**src/rtl/tank_pkg.sv**
```systemverilog
// Shared tank-game constants: direction and tile codes, tile-map geometry,
// the bullet collision FSM states and the tile-index helper.
package tank_pkg;

    localparam logic [1:0] ICON_UP    = 2'd0;
    localparam logic [1:0] ICON_DOWN  = 2'd1;
    localparam logic [1:0] ICON_LEFT  = 2'd2;
    localparam logic [1:0] ICON_RIGHT = 2'd3;

    localparam logic [1:0] TILE_EMPTY = 2'd0;
    localparam logic [1:0] TILE_BRICK = 2'd1;
    localparam logic [1:0] TILE_STEEL = 2'd2;
    localparam logic [1:0] TILE_WATER = 2'd3;

    localparam int MAP_COLS   = 20;
    localparam int TILE_SHIFT = 5;

    typedef enum logic [2:0] {
        ST_IDLE,
        ST_CHECK,
        ST_MAP_REQ,
        ST_MAP_WAIT,
        ST_BRICK_WR,
        ST_DESTROY,
        ST_EXPLODE
    } bc_state_t;

    // Row-major tile index with 20 columns: ty*16 + ty*4 + tx, no multiplier.
    function automatic logic [8:0] tile_index(input logic [9:0] x, input logic [8:0] y);
        logic [8:0] tx;
        logic [8:0] ty;
        tx = {4'b0, x[9:TILE_SHIFT]};
        ty = {5'b0, y[8:TILE_SHIFT]};
        return (ty << 4) + (ty << 2) + tx;
    endfunction

endpackage

```
**src/rtl/bullet_collision_explosion_timer.sv**
```systemverilog
// Down-counter for the explosion duration: load starts it at EXPLOSION_CYCLES-1,
// done_o is high during the cycle the count sits at zero.
module explosion_timer #(
    parameter int EXPLOSION_CYCLES = 25_000_000
) (
    input  logic clk25,
    input  logic reset,
    input  logic load_i,
    output logic done_o
);

    localparam int CW = (EXPLOSION_CYCLES > 1) ? $clog2(EXPLOSION_CYCLES) : 1;
    localparam logic [CW-1:0] LOAD_VAL = CW'(EXPLOSION_CYCLES - 1);

    logic [CW-1:0] cnt_q, cnt_d;
    logic          active_q, active_d;

    always_comb begin
        cnt_d    = cnt_q;
        active_d = active_q;
        if (load_i) begin
            cnt_d    = LOAD_VAL;
            active_d = 1'b1;
        end else if (active_q) begin
            if (cnt_q == '0) begin
                active_d = 1'b0;
            end else begin
                cnt_d = cnt_q - 1'b1;
            end
        end
    end

    always_ff @(posedge clk25) begin
        if (reset) begin
            cnt_q    <= '0;
            active_q <= 1'b0;
        end else begin
            cnt_q    <= cnt_d;
            active_q <= active_d;
        end
    end

    assign done_o = active_q && (cnt_q == '0);

endmodule

```
**src/rtl/bullet_collision.sv**
```systemverilog
// Bullet collision responder: tank/bounds/tile-map checks, brick clearing and
// explosion timing. Define BULLET_COLLISION_SCORE_EN to build the hit counter.
module bullet_collision
    import tank_pkg::*;
#(
    parameter int SCREEN_W         = 640,
    parameter int SCREEN_H         = 480,
    parameter int TANK_SIZE        = 32,
    parameter int EXPLOSION_CYCLES = 25_000_000
) (
    input  logic       clk25,
    input  logic       reset,
    input  logic [9:0] bullet_x,
    input  logic [8:0] bullet_y,
    input  logic       bullet_act,
    input  logic [9:0] enemy_x,
    input  logic [8:0] enemy_y,
    output logic       map_rd,
    output logic [8:0] map_addr,
    input  logic [1:0] map_data,
    input  logic       map_valid,
    output logic       map_wr,
    output logic       des_bullet,
    output logic       explosion_flag,
    output logic [9:0] exp_x,
    output logic [8:0] exp_y,
    output logic       hit_tank,
    output logic [7:0] score
);

    bc_state_t  state_q, state_d;
    logic [9:0] last_x_q, last_x_d;
    logic [8:0] last_y_q, last_y_d;
    logic       first_q, first_d;
    logic       abort_q, abort_d;
    logic       map_rd_q, map_rd_d;
    logic [8:0] map_addr_q, map_addr_d;
    logic       map_wr_q, map_wr_d;
    logic       des_q, des_d;
    logic       flag_q, flag_d;
    logic [9:0] exp_x_q, exp_x_d;
    logic [8:0] exp_y_q, exp_y_d;
    logic       hit_q, hit_d;

    logic        pos_new;
    logic [10:0] dx, dy;
    logic        tank_hit, out_of_bounds;
    logic        timer_load, timer_done;

    assign pos_new = bullet_act &&
                     (first_q || (bullet_x != last_x_q) || (bullet_y != last_y_q));

    // 11-bit differences: a bullet left of / above the tank wraps to a large value.
    assign dx = {1'b0, last_x_q} - {1'b0, enemy_x};
    assign dy = {2'b0, last_y_q} - {2'b0, enemy_y};
    assign tank_hit      = (dx < 11'(TANK_SIZE)) && (dy < 11'(TANK_SIZE));
    assign out_of_bounds = ({1'b0, last_x_q} >= 11'(SCREEN_W)) ||
                           ({1'b0, last_y_q} >= 10'(SCREEN_H));

    assign timer_load = (state_q == ST_DESTROY);

    explosion_timer #(
        .EXPLOSION_CYCLES(EXPLOSION_CYCLES)
    ) u_timer (
        .clk25 (clk25),
        .reset (reset),
        .load_i(timer_load),
        .done_o(timer_done)
    );

    always_ff @(posedge clk25) begin
        if (reset) begin
            state_q <= ST_IDLE;
        end else begin
            state_q <= state_d;
        end
    end

    always_comb begin
        state_d = state_q;
        case (state_q)
            ST_IDLE:     if (pos_new) state_d = ST_CHECK;
            ST_CHECK:    state_d = (tank_hit || out_of_bounds) ? ST_DESTROY : ST_MAP_REQ;
            ST_MAP_REQ:  state_d = ST_MAP_WAIT;
            ST_MAP_WAIT: begin
                if (map_valid) begin
                    if (abort_q || !bullet_act) begin
                        state_d = ST_IDLE;
                    end else begin
                        case (map_data)
                            TILE_BRICK: state_d = ST_BRICK_WR;
                            TILE_STEEL: state_d = ST_DESTROY;
                            default:    state_d = ST_IDLE;
                        endcase
                    end
                end
            end
            ST_BRICK_WR: state_d = ST_DESTROY;
            ST_DESTROY:  state_d = ST_EXPLODE;
            ST_EXPLODE:  if (timer_done) state_d = ST_IDLE;
            default:     state_d = ST_IDLE;
        endcase
    end

    always_comb begin
        last_x_d   = last_x_q;
        last_y_d   = last_y_q;
        first_d    = first_q;
        abort_d    = abort_q;
        map_rd_d   = 1'b0;
        map_addr_d = map_addr_q;
        map_wr_d   = 1'b0;
        des_d      = 1'b0;
        hit_d      = 1'b0;
        flag_d     = flag_q;
        exp_x_d    = exp_x_q;
        exp_y_d    = exp_y_q;
        case (state_q)
            ST_IDLE: begin
                if (pos_new) begin
                    last_x_d = bullet_x;
                    last_y_d = bullet_y;
                    first_d  = 1'b0;
                end
            end
            ST_CHECK:    hit_d = tank_hit;
            ST_MAP_REQ: begin
                map_rd_d   = 1'b1;
                map_addr_d = tile_index(last_x_q, last_y_q);
                abort_d    = 1'b0;
            end
            ST_MAP_WAIT: if (!bullet_act) abort_d = 1'b1;
            ST_BRICK_WR: map_wr_d = 1'b1;
            ST_DESTROY: begin
                des_d   = 1'b1;
                flag_d  = 1'b1;
                exp_x_d = last_x_q;
                exp_y_d = last_y_q;
            end
            ST_EXPLODE: begin
                if (timer_done) begin
                    flag_d  = 1'b0;
                    first_d = 1'b1;
                end
            end
            default: ;
        endcase
    end

    always_ff @(posedge clk25) begin
        if (reset) begin
            last_x_q   <= '0;
            last_y_q   <= '0;
            first_q    <= 1'b1;
            abort_q    <= 1'b0;
            map_rd_q   <= 1'b0;
            map_addr_q <= '0;
            map_wr_q   <= 1'b0;
            des_q      <= 1'b0;
            hit_q      <= 1'b0;
            flag_q     <= 1'b0;
            exp_x_q    <= '0;
            exp_y_q    <= '0;
        end else begin
            last_x_q   <= last_x_d;
            last_y_q   <= last_y_d;
            first_q    <= first_d;
            abort_q    <= abort_d;
            map_rd_q   <= map_rd_d;
            map_addr_q <= map_addr_d;
            map_wr_q   <= map_wr_d;
            des_q      <= des_d;
            hit_q      <= hit_d;
            flag_q     <= flag_d;
            exp_x_q    <= exp_x_d;
            exp_y_q    <= exp_y_d;
        end
    end

`ifdef BULLET_COLLISION_SCORE_EN
    logic [7:0] score_q;

    // Counts alongside hit_tank so both outputs change on the same edge.
    always_ff @(posedge clk25) begin
        if (reset) begin
            score_q <= '0;
        end else if (hit_d && (score_q != 8'hFF)) begin
            score_q <= score_q + 8'd1;
        end
    end

    assign score = score_q;
`else
    assign score = 8'd0;
`endif

    assign map_rd         = map_rd_q;
    assign map_addr       = map_addr_q;
    assign map_wr         = map_wr_q;
    assign des_bullet     = des_q;
    assign explosion_flag = flag_q;
    assign exp_x          = exp_x_q;
    assign exp_y          = exp_y_q;
    assign hit_tank       = hit_q;

endmodule

```
**config.mk**
```make
export PLATFORM = asap7
export DESIGN_NAME = bullet_collision
export DESIGN_NICKNAME = d
export VERILOG_FILES = /design/src/rtl/tank_pkg.sv /design/src/rtl/bullet_collision_explosion_timer.sv /design/src/rtl/bullet_collision.sv
export SDC_FILE = /design/constraint.sdc
export NUM_CORES = 1
export LEC_CHECK = 0
export BUFFER_PORTS_ARGS = -buffer_cell BUFx2_ASAP7_75t_R
export CAP_MARGIN = 30
export CORE_ASPECT_RATIO = 1.4
export CORE_MARGIN = 2.5
export CORE_UTILIZATION = 42
export CORNER = BC
export DETAILED_ROUTE_END_ITERATION = 16
export PLACE_DENSITY_LB_ADDON = 0.05
export SYNTH_ARGS = -nofsm -noshare
export SYNTH_HDL_FRONTEND = slang
export SYNTH_SLANG_ARGS = --single-unit
```
**constraint.sdc**
```tcl
# times in ps, capacitances in fF
create_clock -name clk25 -period 490 [get_ports clk25]
set_input_delay 73.5 -clock clk25 [delete_from_list [all_inputs] [get_ports clk25]]
set_output_delay 73.5 -clock clk25 [all_outputs]
set_load 2 [all_outputs]
```
==> results.md, run 1 <==
* Critical Path AT at 347 ps
* GP Congestion at 0.530
* Yosys reg bits at 83
* Final WL at 1.64 mm
* Pleak at 52.0 nW
* Max_slew headroom at 44.7%
* Final hold violations at 0
* Critical path type: register to register
* Site row count at 57
* Share of layout cells above drive strength 1 at 39.9%
* Slew Viols, Final at 0
* Avg WL per Cell at 2.29 um
* Post-Layout Cell Count at 715
* Synth warn at 1
* Synth cell types at 45
* Area taken by multi-input logic gates at 43.0 um^2
* Synth Flop Type: DFFHQNx1
* Mean Syn Cell Area at 0.135 um^2
* Number of top-level pins at 85
* Largest net degree at the start of global routing at 40
* Final min period at 305 ps
* Number of buffers added on ports at 76
* Vias in the first global route at 4741
* Post-DP HPWL at 1.32 mm
* Hold-fix buffers at CTS at 0
* Critical Path RT at 531 ps
* GRT Total Usage at 5.78%
* Via density per instance at 6.93
* Pre-CTS setup slack at 182 ps
* CTS buffer count at 9
* Placed Cells at 700
* Hold crit path type: register to register
* Area grow syn2layout at 9.72%
* Chip Height at 20.7 um
* First-pass GRT wire length at 2.46 mm
* RSZ-0062 raised after global routing: no
* Antenna violation net count after detailed routing at 0
* Crit path max fanout at 12
* Total vias in the final route at 4955
* Clk_skew at 3.31 ps
* Pre-antenna DRT Iters at 2
* CTS resizes at 0
* CTS tree: built
* Core Region at 171 um^2
* # clock sinks at 83
* Final setup viols at 0
* Max_cap viols at 0
* Register area share after synthesis at 32.9%
* Htree depth at 3
* Gr ovfl total at 0
* Sequential cell area at 24.2 um^2
* Worst Tran Pin Value at 177 ps
* Total die area at 335 um^2
* 1st-iter DRT viols at 150
* # fillers at 915
* Cell area power density at 10400 mW/mm^2
* Post-CTS Setup Inserts at 0
* Critical Path End Type: register
* Cell Area, Synth at 73.7 um^2
* Later-pin clock latency in the skew report at 48 ps
* Status: completed
* Worst vdd ir at 2700 uV
* F_max at 3270 MHz
* CTS Root Cell: BUFx4
* Worst setup margin at 185 ps
* Setup crit start kind: register
* Max Root-Sink Buffers at 2
* N_diodes at 0
* Post-Syn Instances at 546
* Clock-pin slew of the registers on the worst-case setup and hold paths at 19 ps
* DR DRC count at 0
* Synth async-reset ratio at 0%
* Crit share post-route at 62.3%
* Nets@finish at 644
* Fin Setup TNS at 0 ps
* Initial core utilization at 43.0%
* Die W at 16.2 um
critical path: stages (launching register included):
cell,delay [ps]
DFFHQNx1,79
FAx1,60
INVx1,18
FAx1,21
FAx1,35
XNOR2x2,30
XNOR2x2,25
NAND2x1,6
OA211x2,22
metrics by stage:
stage	utilization [%]	hold slack (ps)	cell area, um^2	total power, mW
floorplan	-	34.2	74.0	0.642
global placement	46.1	35.5	78.9	0.667
detailed placement	46.1	35.5	78.9	0.668
CTS	47.2	35.9	80.8	0.842
global route	47.2	36.7	80.8	0.865
finish	47.2	35.5	80.8	0.837
layout by cell type (no fill, tap or decap), drive strengths merged, types with 3 or more instances in the layout:
master / netlist / routed
AND2: 15 / 15
AND3: 19 / 19
AND4: 13 / 13
AND5: 6 / 6
AO21: 10 / 10
AO22: 5 / 5
AO221: 6 / 6
AO32: 6 / 6
AOI21: 19 / 19
AOI211: 4 / 4
BUF: 46 / 91
DFFHQN: 83 / 83
FA: 3 / 3
INV: 51 / 54
MAJ: 7 / 7
NAND2: 39 / 39
NOR2: 23 / 23
OA21: 6 / 6
OA211: 36 / 36
OAI21: 9 / 9
OAI22: 21 / 21
OR2: 18 / 18
OR3: 21 / 21
OR4: 7 / 7
TIELO: 1 / 8
XNOR2: 34 / 34
XOR2: 28 / 28
logic make-up (layout without fill, tap and decap cells):
logic type / Yosys count / after routing / share of synthesized area, %
other: 1 / 8 / 0.0594
DFF: 83 / 83 / 32.9
adders and majority gates: 10 / 10 / 2.08
buffers and inverters: 97 / 145 / 8.67
and+or+nand+nor: 164 / 164 / 20.8
xor gates and xnor gates: 62 / 62 / 13.6
AOI/OAI and AO/OA: 129 / 129 / 21.9
path summary, 6_finish.rpt:
check	start	endpoint	slack [ps]	depth (start not counted)
max	last_y_q[5]$_SDFFE_PP0P_	map_addr[6]$_SDFFE_PP0P_	185	8
min reg2reg	explosion_flag$_SDFFE_PP0P_	explosion_flag$_SDFFE_PP0P_	36	1
min	explosion_flag$_SDFFE_PP0P_	explosion_flag$_SDFFE_PP0P_	36	1
max reg2reg	last_y_q[5]$_SDFFE_PP0P_	map_addr[6]$_SDFFE_PP0P_	185	8
sequential cells by signal, summed over array words and instances, names as in the netlist:
name and count:
state_q 3, exp_x 10, des_bullet 1, u_timer.active_q 1, hit_tank 1, last_x_q 10, first_q 1, explosion_flag 1
last_y_q 9, map_addr 9, abort_q 1, map_rd 1, u_timer.cnt_q 25, exp_y 9, map_wr 1
cell usage after synthesis, types with 2 or more instances:
library cell,count,share of area [%]
DFFHQNx1,83,33
INVx1,51,3.0
NAND2x1,39,4.6
OA211x2,36,5.7
BUFx2,29,2.9
XNOR2x2,28,6.1
XOR2x2,28,6.1
NOR2x1,22,2.6
OAI22x1,21,4.2
OR3x1,20,2.4
AND3x1,19,2.3
AOI21x1,19,3.0
OR2x2,18,2.1
AND2x2,14,1.7
AND4x1,12,1.7
AO21x1,10,1.2
OAI21x1,9,1.4
BUFx6f,7,1.4
MAJx2,7,1.2
OR4x1,7,0.97
AO221x1,6,1.2
AO32x1,6,0.95
OA21x2,6,0.83
XNOR2x1,6,1.4
AND5x1,5,0.79
BUFx3,5,0.59
BUFx4f,5,0.79
AO22x1,4,0.71
AOI211x1,4,0.95
FAx1,3,0.83
AOI221x1,2,0.55
AOI22x1,2,0.40
per-layer routing:
layer	wire length, um	part of all wire, %	track usage [%]	vias to the layer above
M1	-	-	-	1961
M2	575	35	10.9	2726
M3	854	52	12.5	187
M4	102	6.2	1.97	77
M5	104	6.4	2.62	4
M6	0	0	0	0
M7	0	0	0	-
power by group:
| part | leakage, nW | internal [mW] | switching (mW) | total [mW] |
|---|---|---|---|---|
| logic | 36.9 | 0.169 | 0.134 | 0.303 |
| clock network | 1.56 | 0.0905 | 0.0905 | 0.181 |
| registers | 13.6 | 0.295 | 0.0579 | 0.353 |
layout make-up:
type / count / area share (%)
Clock inverter: 3 / 0.271
Timing Repair Buffer: 79 / 7.18
Tap cell: 114 / 4.11
Clock buffer: 12 / 2.06
Tie cell: 8 / 0.433
Inverter: 51 / 2.76
Multi-Input combinational cell: 365 / 53.2
Sequential cell: 83 / 29.9
(Power assumes the default switching activity.)
==> run 2, diff against run 1 <==
- ABC_AREA: unset -> 1
- clock period: 490 -> 290 ps (I/O delays scaled with it)
==> run 2 against run 1 <==
  * Register-to-register slack worse by 160 ps
  * Die area is 7.4% higher
  * Sequential cell count stayed put
  * Wire length is 13% higher
  * Fmax is 16% higher
  * Count of clock-buffer cells in the layout is 2 lower
  * Worst setup slack worse by 160 ps
  * Critical path type unchanged
  * Largest power group unchanged
==> results.md, run 2 <==
* Status: completed (unchanged)
* Critical path type: register to register (unchanged)
* Post-DP HPWL at 1.55 mm (was 1.32 mm)
* Post-CTS Setup Inserts at 0 (unchanged)
* Most common cell in the synthesized netlist: INVx1 (was DFFHQNx1)
* Most frequent cells in the layout: 123 x INVx1, 83 x DFFHQNx1, 76 x BUFx2 (was 83 x DFFHQNx1, 77 x BUFx2, 51 x INVx1)
* Area leader, netlist: DFFHQNx1 (unchanged)
* Hold_sp: bullet_y[1] (was explosion_flag$_SDFFE_PP0P_)
* Final setup viols at 0 (unchanged)
* Register area share after synthesis at 29.8% (was 32.9%)
* CTS buffer count at 9 (unchanged)
* RSZ-0062 raised after global routing: no (unchanged)
* Reg with most FFs: u_timer.cnt_q (unchanged)
* Avg WL per Cell at 2.12 um (was 2.29 um)
* Final min period at 262 ps (was 305 ps)
* Most common cell after layout, fill and taps aside: INVx1 (was DFFHQNx1)
* Crit Reg-Reg Endpoint: u_timer.cnt_q[3]$_SDFFE_PP0P_ (was map_addr[6]$_SDFFE_PP0P_)
* Cell Area, Synth at 81.3 um^2 (was 73.7 um^2)
* Synth warn at 1 (unchanged)
* Core Region at 190 um^2 (was 171 um^2)
* Clk pwr share at 23.9% (was 21.6%)
* Synth cell types at 38 (was 45)
* Critical Path RT at 333 ps (was 531 ps)
* Pleak at 58.7 nW (was 52.0 nW)
* CTS Root Cell: BUFx4 (unchanged)
* Pwr Total at 1.23 mW (was 0.837 mW)
* Fin Setup TNS at 0 ps (unchanged)
* Worst vdd ir at 3250 uV (was 2700 uV)
* Yosys reg bits at 83 (unchanged)
* Antenna violation net count after detailed routing at 0 (unchanged)
* Total die area at 360 um^2 (was 335 um^2)
* First-pass GRT wire length at 2.87 mm (was 2.46 mm)
* WHS Endpoint: last_y_q[1]$_SDFFE_PP0P_ (was explosion_flag$_SDFFE_PP0P_)
* Critical Path AT at 305 ps (was 347 ps)
* Combinational share of power at 35.2% (was 36.2%)
* Largest net degree at the start of global routing at 26 (was 40)
* Via density per instance at 6.64 (was 6.93)
* Placed Cells at 858 (was 700)
* Hold-fix buffers at CTS at 0 (unchanged)
* Sw Ratio at 36.0% (was 33.8%)
* Synth area leaders: DFFHQNx1 30%, AOI21x1 8.8%, INVx1 6.6% (was DFFHQNx1 33%, XNOR2x2 6.1%, XOR2x2 6.1%)
* Final hold violations at 0 (unchanged)
* Top cells by count, synth: 123 x INVx1, 83 x DFFHQNx1, 61 x AOI21x1 (was 83 x DFFHQNx1, 51 x INVx1, 39 x NAND2x1)
* N_diodes at 0 (unchanged)
* R2r startpoint: u_timer.cnt_q[0]$_SDFFE_PP0P_ (was last_y_q[5]$_SDFFE_PP0P_)
* CTS resizes at 0 (unchanged)
* Crit path max fanout at 11 (was 12)
* Vias in the first global route at 5724 (was 4741)
* Final WL at 1.85 mm (was 1.64 mm)
* CTS tree: built (unchanged)
* Hold Crit Depth at 2 (was 1)
* Total vias in the final route at 5795 (was 4955)
* # clock sinks at 83 (unchanged)
* Initial core utilization at 42.8% (was 43.0%)
* GRT Total Usage at 6.28% (was 5.78%)
* Number of top-level pins at 85 (unchanged)
* Critical path's most frequent cell: OA21x2 (was FAx1)
* Max_slew headroom at 62.0% (was 44.7%)
* Crit share post-route at 90.4% (was 62.3%)
* DR DRC count at 0 (unchanged)
* Net Sw Power at 0.443 mW (was 0.283 mW)
* Number of buffers added on ports at 76 (unchanged)
* Post-Layout Cell Count at 873 (was 715)
* Later-pin clock latency in the skew report at 50 ps (was 48 ps)
* F_max at 3810 MHz (was 3270 MHz)
* Setup crit start kind: register (unchanged)
* CP max stage delay at 51 ps (was 79 ps)
* Pre-antenna DRT Iters at 6 (was 2)
* Slew Viols, Final at 0 (unchanged)
* Synth Flop Type: DFFHQNx1 (unchanged)
* Mean Syn Cell Area at 0.118 um^2 (was 0.135 um^2)
* Nets@finish at 796 (was 644)
* 1st-iter DRT viols at 125 (was 150)
* Max reg flops at 25 (unchanged)
* Max Root-Sink Buffers at 2 (unchanged)
* Die W at 16.8 um (was 16.2 um)
* Worst reg2reg path depth at 10 (was 8)
* Chip Height at 21.5 um (was 20.7 um)
* R2R setup slack at 28 ps (was 185 ps)
* CP cell instances: AND2x4 > NAND2x2 > NOR2x2 > AND4x2 > AND3x4 > AOI21x1 > BUFx3 > INVx1 > OA21x2 > OA21x2 (was FAx1 > INVx1 > FAx1 > FAx1 > XNOR2x2 > XNOR2x2 > NAND2x1 > OA211x2)
* CP max-delay cell: DFFHQNx1 (unchanged)
* Critical Path End Type: register (unchanged)
* GP Congestion at 0.558 (was 0.530)
* Synth async-reset ratio at 0% (unchanged)
* Power Internal at 0.787 mW (was 0.555 mW)
* Htree depth at 3 (unchanged)
* Site row count at 60 (was 57)
* Hold crit path type: input pin to register (was register to register)
* Clock-pin slew of the registers on the worst-case setup and hold paths at 23 ps (was 19 ps)
* Post-Syn Instances at 686 (was 546)
* Max_cap viols at 0 (unchanged)
* Worst Tran Pin Value at 122 ps (was 177 ps)
* Share of layout cells above drive strength 1 at 29.1% (was 39.9%)
* Gr ovfl total at 0 (unchanged)
* Clk_skew at 4.03 ps (was 3.31 ps)
* Area grow syn2layout at 10.8% (was 9.72%)
* Cell area power density at 13600 mW/mm^2 (was 10400 mW/mm^2)
* Share of the synthesized area in the top cell type at 29.8% (was 32.9%)
* Seq pwr share at 40.9% (was 42.1%)
[run 2: per-stage QoR]
stage | hold WS [ps] | util, % | worst slack [ps] | area (um^2)
final | 7.79 | 47.5 | 27.8 | 90.1
after global routing | 4.04 | 47.5 | 18.7 | 90.1
after CTS | 7.18 | 47.5 | 29.3 | 90.1
after detailed placement | 42.9 | 46.5 | 25.3 | 88.3
after global placement | 42.7 | 46.5 | 29.9 | 88.3
after floorplan | 43.0 | - | 37.3 | 81.6
[run 2: worst max-delay path by stage]
stage	slack, ps	endpoint	from
6_report	28	u_timer.cnt_q[3]$_SDFFE_PP0P_	u_timer.cnt_q[0]$_SDFFE_PP0P_
5_1_grt	19	state_q[1]$_SDFFE_PP0P_	last_y_q[1]$_SDFFE_PP0P_
4_1_cts	29	map_addr[7]$_SDFFE_PP0P_	last_y_q[7]$_SDFFE_PP0P_
3_5_place_dp	25	u_timer.cnt_q[3]$_SDFFE_PP0P_	u_timer.cnt_q[0]$_SDFFE_PP0P_
3_3_place_gp	30	u_timer.cnt_q[3]$_SDFFE_PP0P_	u_timer.cnt_q[0]$_SDFFE_PP0P_
2_1_floorplan	37	map_addr[7]$_SDFFE_PP0P_	last_x_q[9]$_SDFFE_PP0P_
[run 2: final cells by class]
class / count / area (um^2)
fill: 1062 / 99.8
sequential: 83 / 24.2
multi-input combinational: 437 / 48.3
clock inverter: 5 / 0.423
tie: 8 / 0.350
tap: 120 / 3.50
inverter: 123 / 5.38
timing repair buffer: 87 / 6.56
clock buffer: 10 / 1.36
[run 2: kinds of logic after synthesis]
kind of cell / count (synthesis) / share of synthesized area (%)
buf+inv: 165 / 10.7
fa+ha+maj: 7 / 1.40
flops: 83 / 29.8
compound gates: 189 / 26.0
xor+xnor: 38 / 7.50
simple gates: 203 / 24.5
other cells: 1 / 0.0538
[run 2: routing by layer]
metal	share of wire, %	GRT usage (%)	vias up	wire (um)
M1	-	-	2335	-
M2	33	11.4	3133	617
M3	53	14.2	252	981
M4	6.6	1.98	75	122
M5	7.0	2.66	0	129
M6	0	0	0	0
M7	0	0	-	0
[run 2: power groups by stage]
stage               logic (mW)  clock network (mW)  registers [mW]
floorplan                0.405                   0           0.500
global placement         0.433                   0           0.520
detailed placement       0.435                   0           0.520
CTS                      0.436               0.299           0.503
global route             0.455               0.311           0.505
finish                   0.433               0.294           0.503
[run 2: worst max-delay path: cells and delay by family, from the launching register on]
family	cells	cell delay (ps)
compound gates	3	60
simple gates	5	100
buf+inv	2	42
flops	1	51
==> run 3, diff against run 2 <==
- ABC_AREA: 1 -> unset
==> run 3 against run 2 <==
  * Worst setup slack got worse by 5.3 ps
  * Final cell count shrank 16%
  * Fmax shrank 2.0%
  * Largest power group is now combinational cells
==> results.md, run 3 (synthesized netlist as in run 1, its figures left out) <==
* F_max at 3740 MHz (was 3810 MHz)
* CTS Root Cell: BUFx4 (unchanged)
* Most frequent cells in the layout: 83 x DFFHQNx1, 77 x BUFx2, 51 x INVx1 (was 123 x INVx1, 83 x DFFHQNx1, 76 x BUFx2)
* Final WL at 1.73 mm (was 1.85 mm)
* Critical path type: register to register (unchanged)
* Most common cell after layout, fill and taps aside: DFFHQNx1 (was INVx1)
* R2r startpoint: last_y_q[5]$_SDFFE_PP0P_ (was u_timer.cnt_q[0]$_SDFFE_PP0P_)
* Total die area at 335 um^2 (was 360 um^2)
* Htree depth at 3 (unchanged)
* Site row count at 57 (was 60)
* Via density per instance at 6.85 (was 6.64)
* R2R setup slack at 22 ps (was 28 ps)
* 1st-iter DRT viols at 114 (was 125)
* Pre-CTS setup slack at 21.0 ps (was 25.3 ps)
* Post-CTS Setup Inserts at 0 (unchanged)
* Largest net degree at the start of global routing at 38 (was 26)
* Clk_skew at 3.85 ps (was 4.03 ps)
* N_diodes at 0 (unchanged)
* Grt M4 use at 1.84% (was 1.98%)
* Final hold violations at 0 (unchanged)
* Later-pin clock latency in the skew report at 50 ps (about the same)
* M3 Resource Use GR at 13.7% (was 14.2%)
* # clock sinks at 83 (unchanged)
* Max reg flops at 25 (unchanged)
* Nets@finish at 664 (was 796)
* Chip Height at 20.7 um (was 21.5 um)
* DR DRC count at 0 (unchanged)
* Crit Reg-Reg Endpoint: state_q[2]$_SDFFE_PP0P_ (was u_timer.cnt_q[3]$_SDFFE_PP0P_)
* Antenna violation net count after detailed routing at 0 (unchanged)
* CTS tree: built (unchanged)
* Core Region at 171 um^2 (was 190 um^2)
* Vias in the first global route at 4871 (was 5724)
* Gr ovfl total at 0 (unchanged)
* Max_cap viols at 0 (unchanged)
* Clock-pin slew of the registers on the worst-case setup and hold paths at 22 ps (was 23 ps)
* Critical Path End Type: register (unchanged)
* Hold-fix buffers at CTS at 0 (unchanged)
* GRT busiest layer: M3 (unchanged)
* Share of layout cells above drive strength 1 at 42.0% (was 29.1%)
* CTS resizes at 0 (unchanged)
* Initial core utilization at 43.0% (was 42.8%)
* Post-DP HPWL at 1.39 mm (was 1.55 mm)
* Max_slew headroom at 75.4% (was 62.0%)
* Pre-antenna DRT Iters at 4 (was 6)
* Die W at 16.2 um (was 16.8 um)
* Fin util at 48.5% (was 47.5%)
* First-pass GRT wire length at 2.61 mm (was 2.87 mm)
* Slew Viols, Final at 0 (unchanged)
* Hold Crit Depth at 2 (unchanged)
* Number of top-level pins at 85 (unchanged)
* Worst setup margin at 22.5 ps (was 27.8 ps)
* Crit share post-route at 92.2% (was 90.4%)
* WHS Endpoint: u_timer.cnt_q[12]$_SDFFE_PP0P_ (was last_y_q[1]$_SDFFE_PP0P_)
* Reg with most FFs: u_timer.cnt_q (unchanged)
* Final min period at 268 ps (was 262 ps)
* CTS buffer count at 9 (unchanged)
* Worst reg2reg path depth at 9 (was 10)
* Max Root-Sink Buffers at 2 (unchanged)
* Final setup viols at 0 (unchanged)
* Fin Setup TNS at 0 ps (unchanged)
* Total vias in the final route at 5044 (was 5795)
* Number of buffers added on ports at 76 (unchanged)
* Cell area power density at 17700 mW/mm^2 (was 13600 mW/mm^2)
* Global Route M2 Usage at 11.6% (was 11.4%)
* Critical Path AT at 315 ps (was 305 ps)
* Critical Path RT at 338 ps (was 333 ps)
* Hold Worst Slack at 12.7 ps (was 7.79 ps)
* GP Congestion at 0.546 (was 0.558)
* RSZ-0062 raised after global routing: no (unchanged)
* Pleak at 54.4 nW (was 58.7 nW)
* Setup crit start kind: register (unchanged)
* Status: completed (unchanged)
* Crit path max fanout at 10 (was 11)
* Worst vdd ir at 6510 uV (was 3250 uV)
* GRT Total Usage at 6.21% (was 6.28%)
* Avg WL per Cell at 2.35 um (was 2.12 um)
* Hold crit path type: input pin to register (unchanged)
* Area grow syn2layout at 12.8% (was 10.8%)
* Worst Tran Pin Value at 78.8 ps (was 122 ps)
* Hold_sp: reset (was bullet_y[1])
[run 3: changes by cell type in the layout (fill, tap and decap cells not counted), sizes merged, moves of 20 or more]
cell   change
OAI22     +20
OA21      -31
OA211     +35
NOR2      -33
INV       -75
XNOR2     +22
AOI21     -42
[run 3: area by class of cell]
| cell class | count | area (um^2) |
|---|---|---|
| timing repair buffer | 99 | 7.67 |
| sequential | 83 | 24.2 |
| clock inverter | 3 | 0.496 |
| multi-input combinational | 365 | 43.0 |
| tie | 8 | 0.350 |
| tap | 114 | 3.32 |
| clock buffer | 13 | 1.78 |
| fill | 911 | 88.1 |
| inverter | 51 | 2.23 |
[run 3: how the worst max path moves through the flow]
stage                     depth (start not counted)  slack [ps]                  endpoint                startpoint
after floorplan                                   9          20  map_addr[6]$_SDFFE_PP0P_  last_y_q[6]$_SDFFE_PP0P_
after global placement                            9          24   state_q[2]$_SDFFE_PP0P_  last_y_q[5]$_SDFFE_PP0P_
after detailed placement                          9          21   state_q[2]$_SDFFE_PP0P_  last_y_q[5]$_SDFFE_PP0P_
after CTS                                         9          24   state_q[2]$_SDFFE_PP0P_  last_y_q[5]$_SDFFE_PP0P_
after global routing                              9          19   state_q[2]$_SDFFE_PP0P_  last_y_q[5]$_SDFFE_PP0P_
final                                             9          22   state_q[2]$_SDFFE_PP0P_  last_y_q[5]$_SDFFE_PP0P_
[run 3: where the power goes]
part           internal [mW]  switching [mW]  leakage (nW)
clock network          0.164           0.168          1.72
logic                  0.306           0.286          39.1
registers              0.498          0.0520          13.6
[run 3: per-stage QoR]
step | instances | instance area [um^2] | power [mW]
finish | 736 | 83.1 | 1.47
floorplan | 553 | 74.0 | 1.08
CTS | 736 | 83.1 | 1.48
detailed placement | 720 | 80.8 | 1.16
global route | 736 | 83.1 | 1.52
global placement | 720 | 80.8 | 1.16
[run 3: critical path, stage by stage (launching register included)]
cell,delay (ps)
DFFHQNx1,51
BUFx3,27
XNOR2x2,30
OR3x1,26
OA21x2,22
XNOR2x1,14
OA211x2,27
AND5x2,25
OR3x1,21
AO32x1,20
[run 3: per-layer routing]
metal / up-vias / wire, um
M7: - / 0
M6: 0 / 0
M5: 0 / 98
M4: 74 / 114
M3: 220 / 924
M2: 2745 / 594
M1: 2005 / -
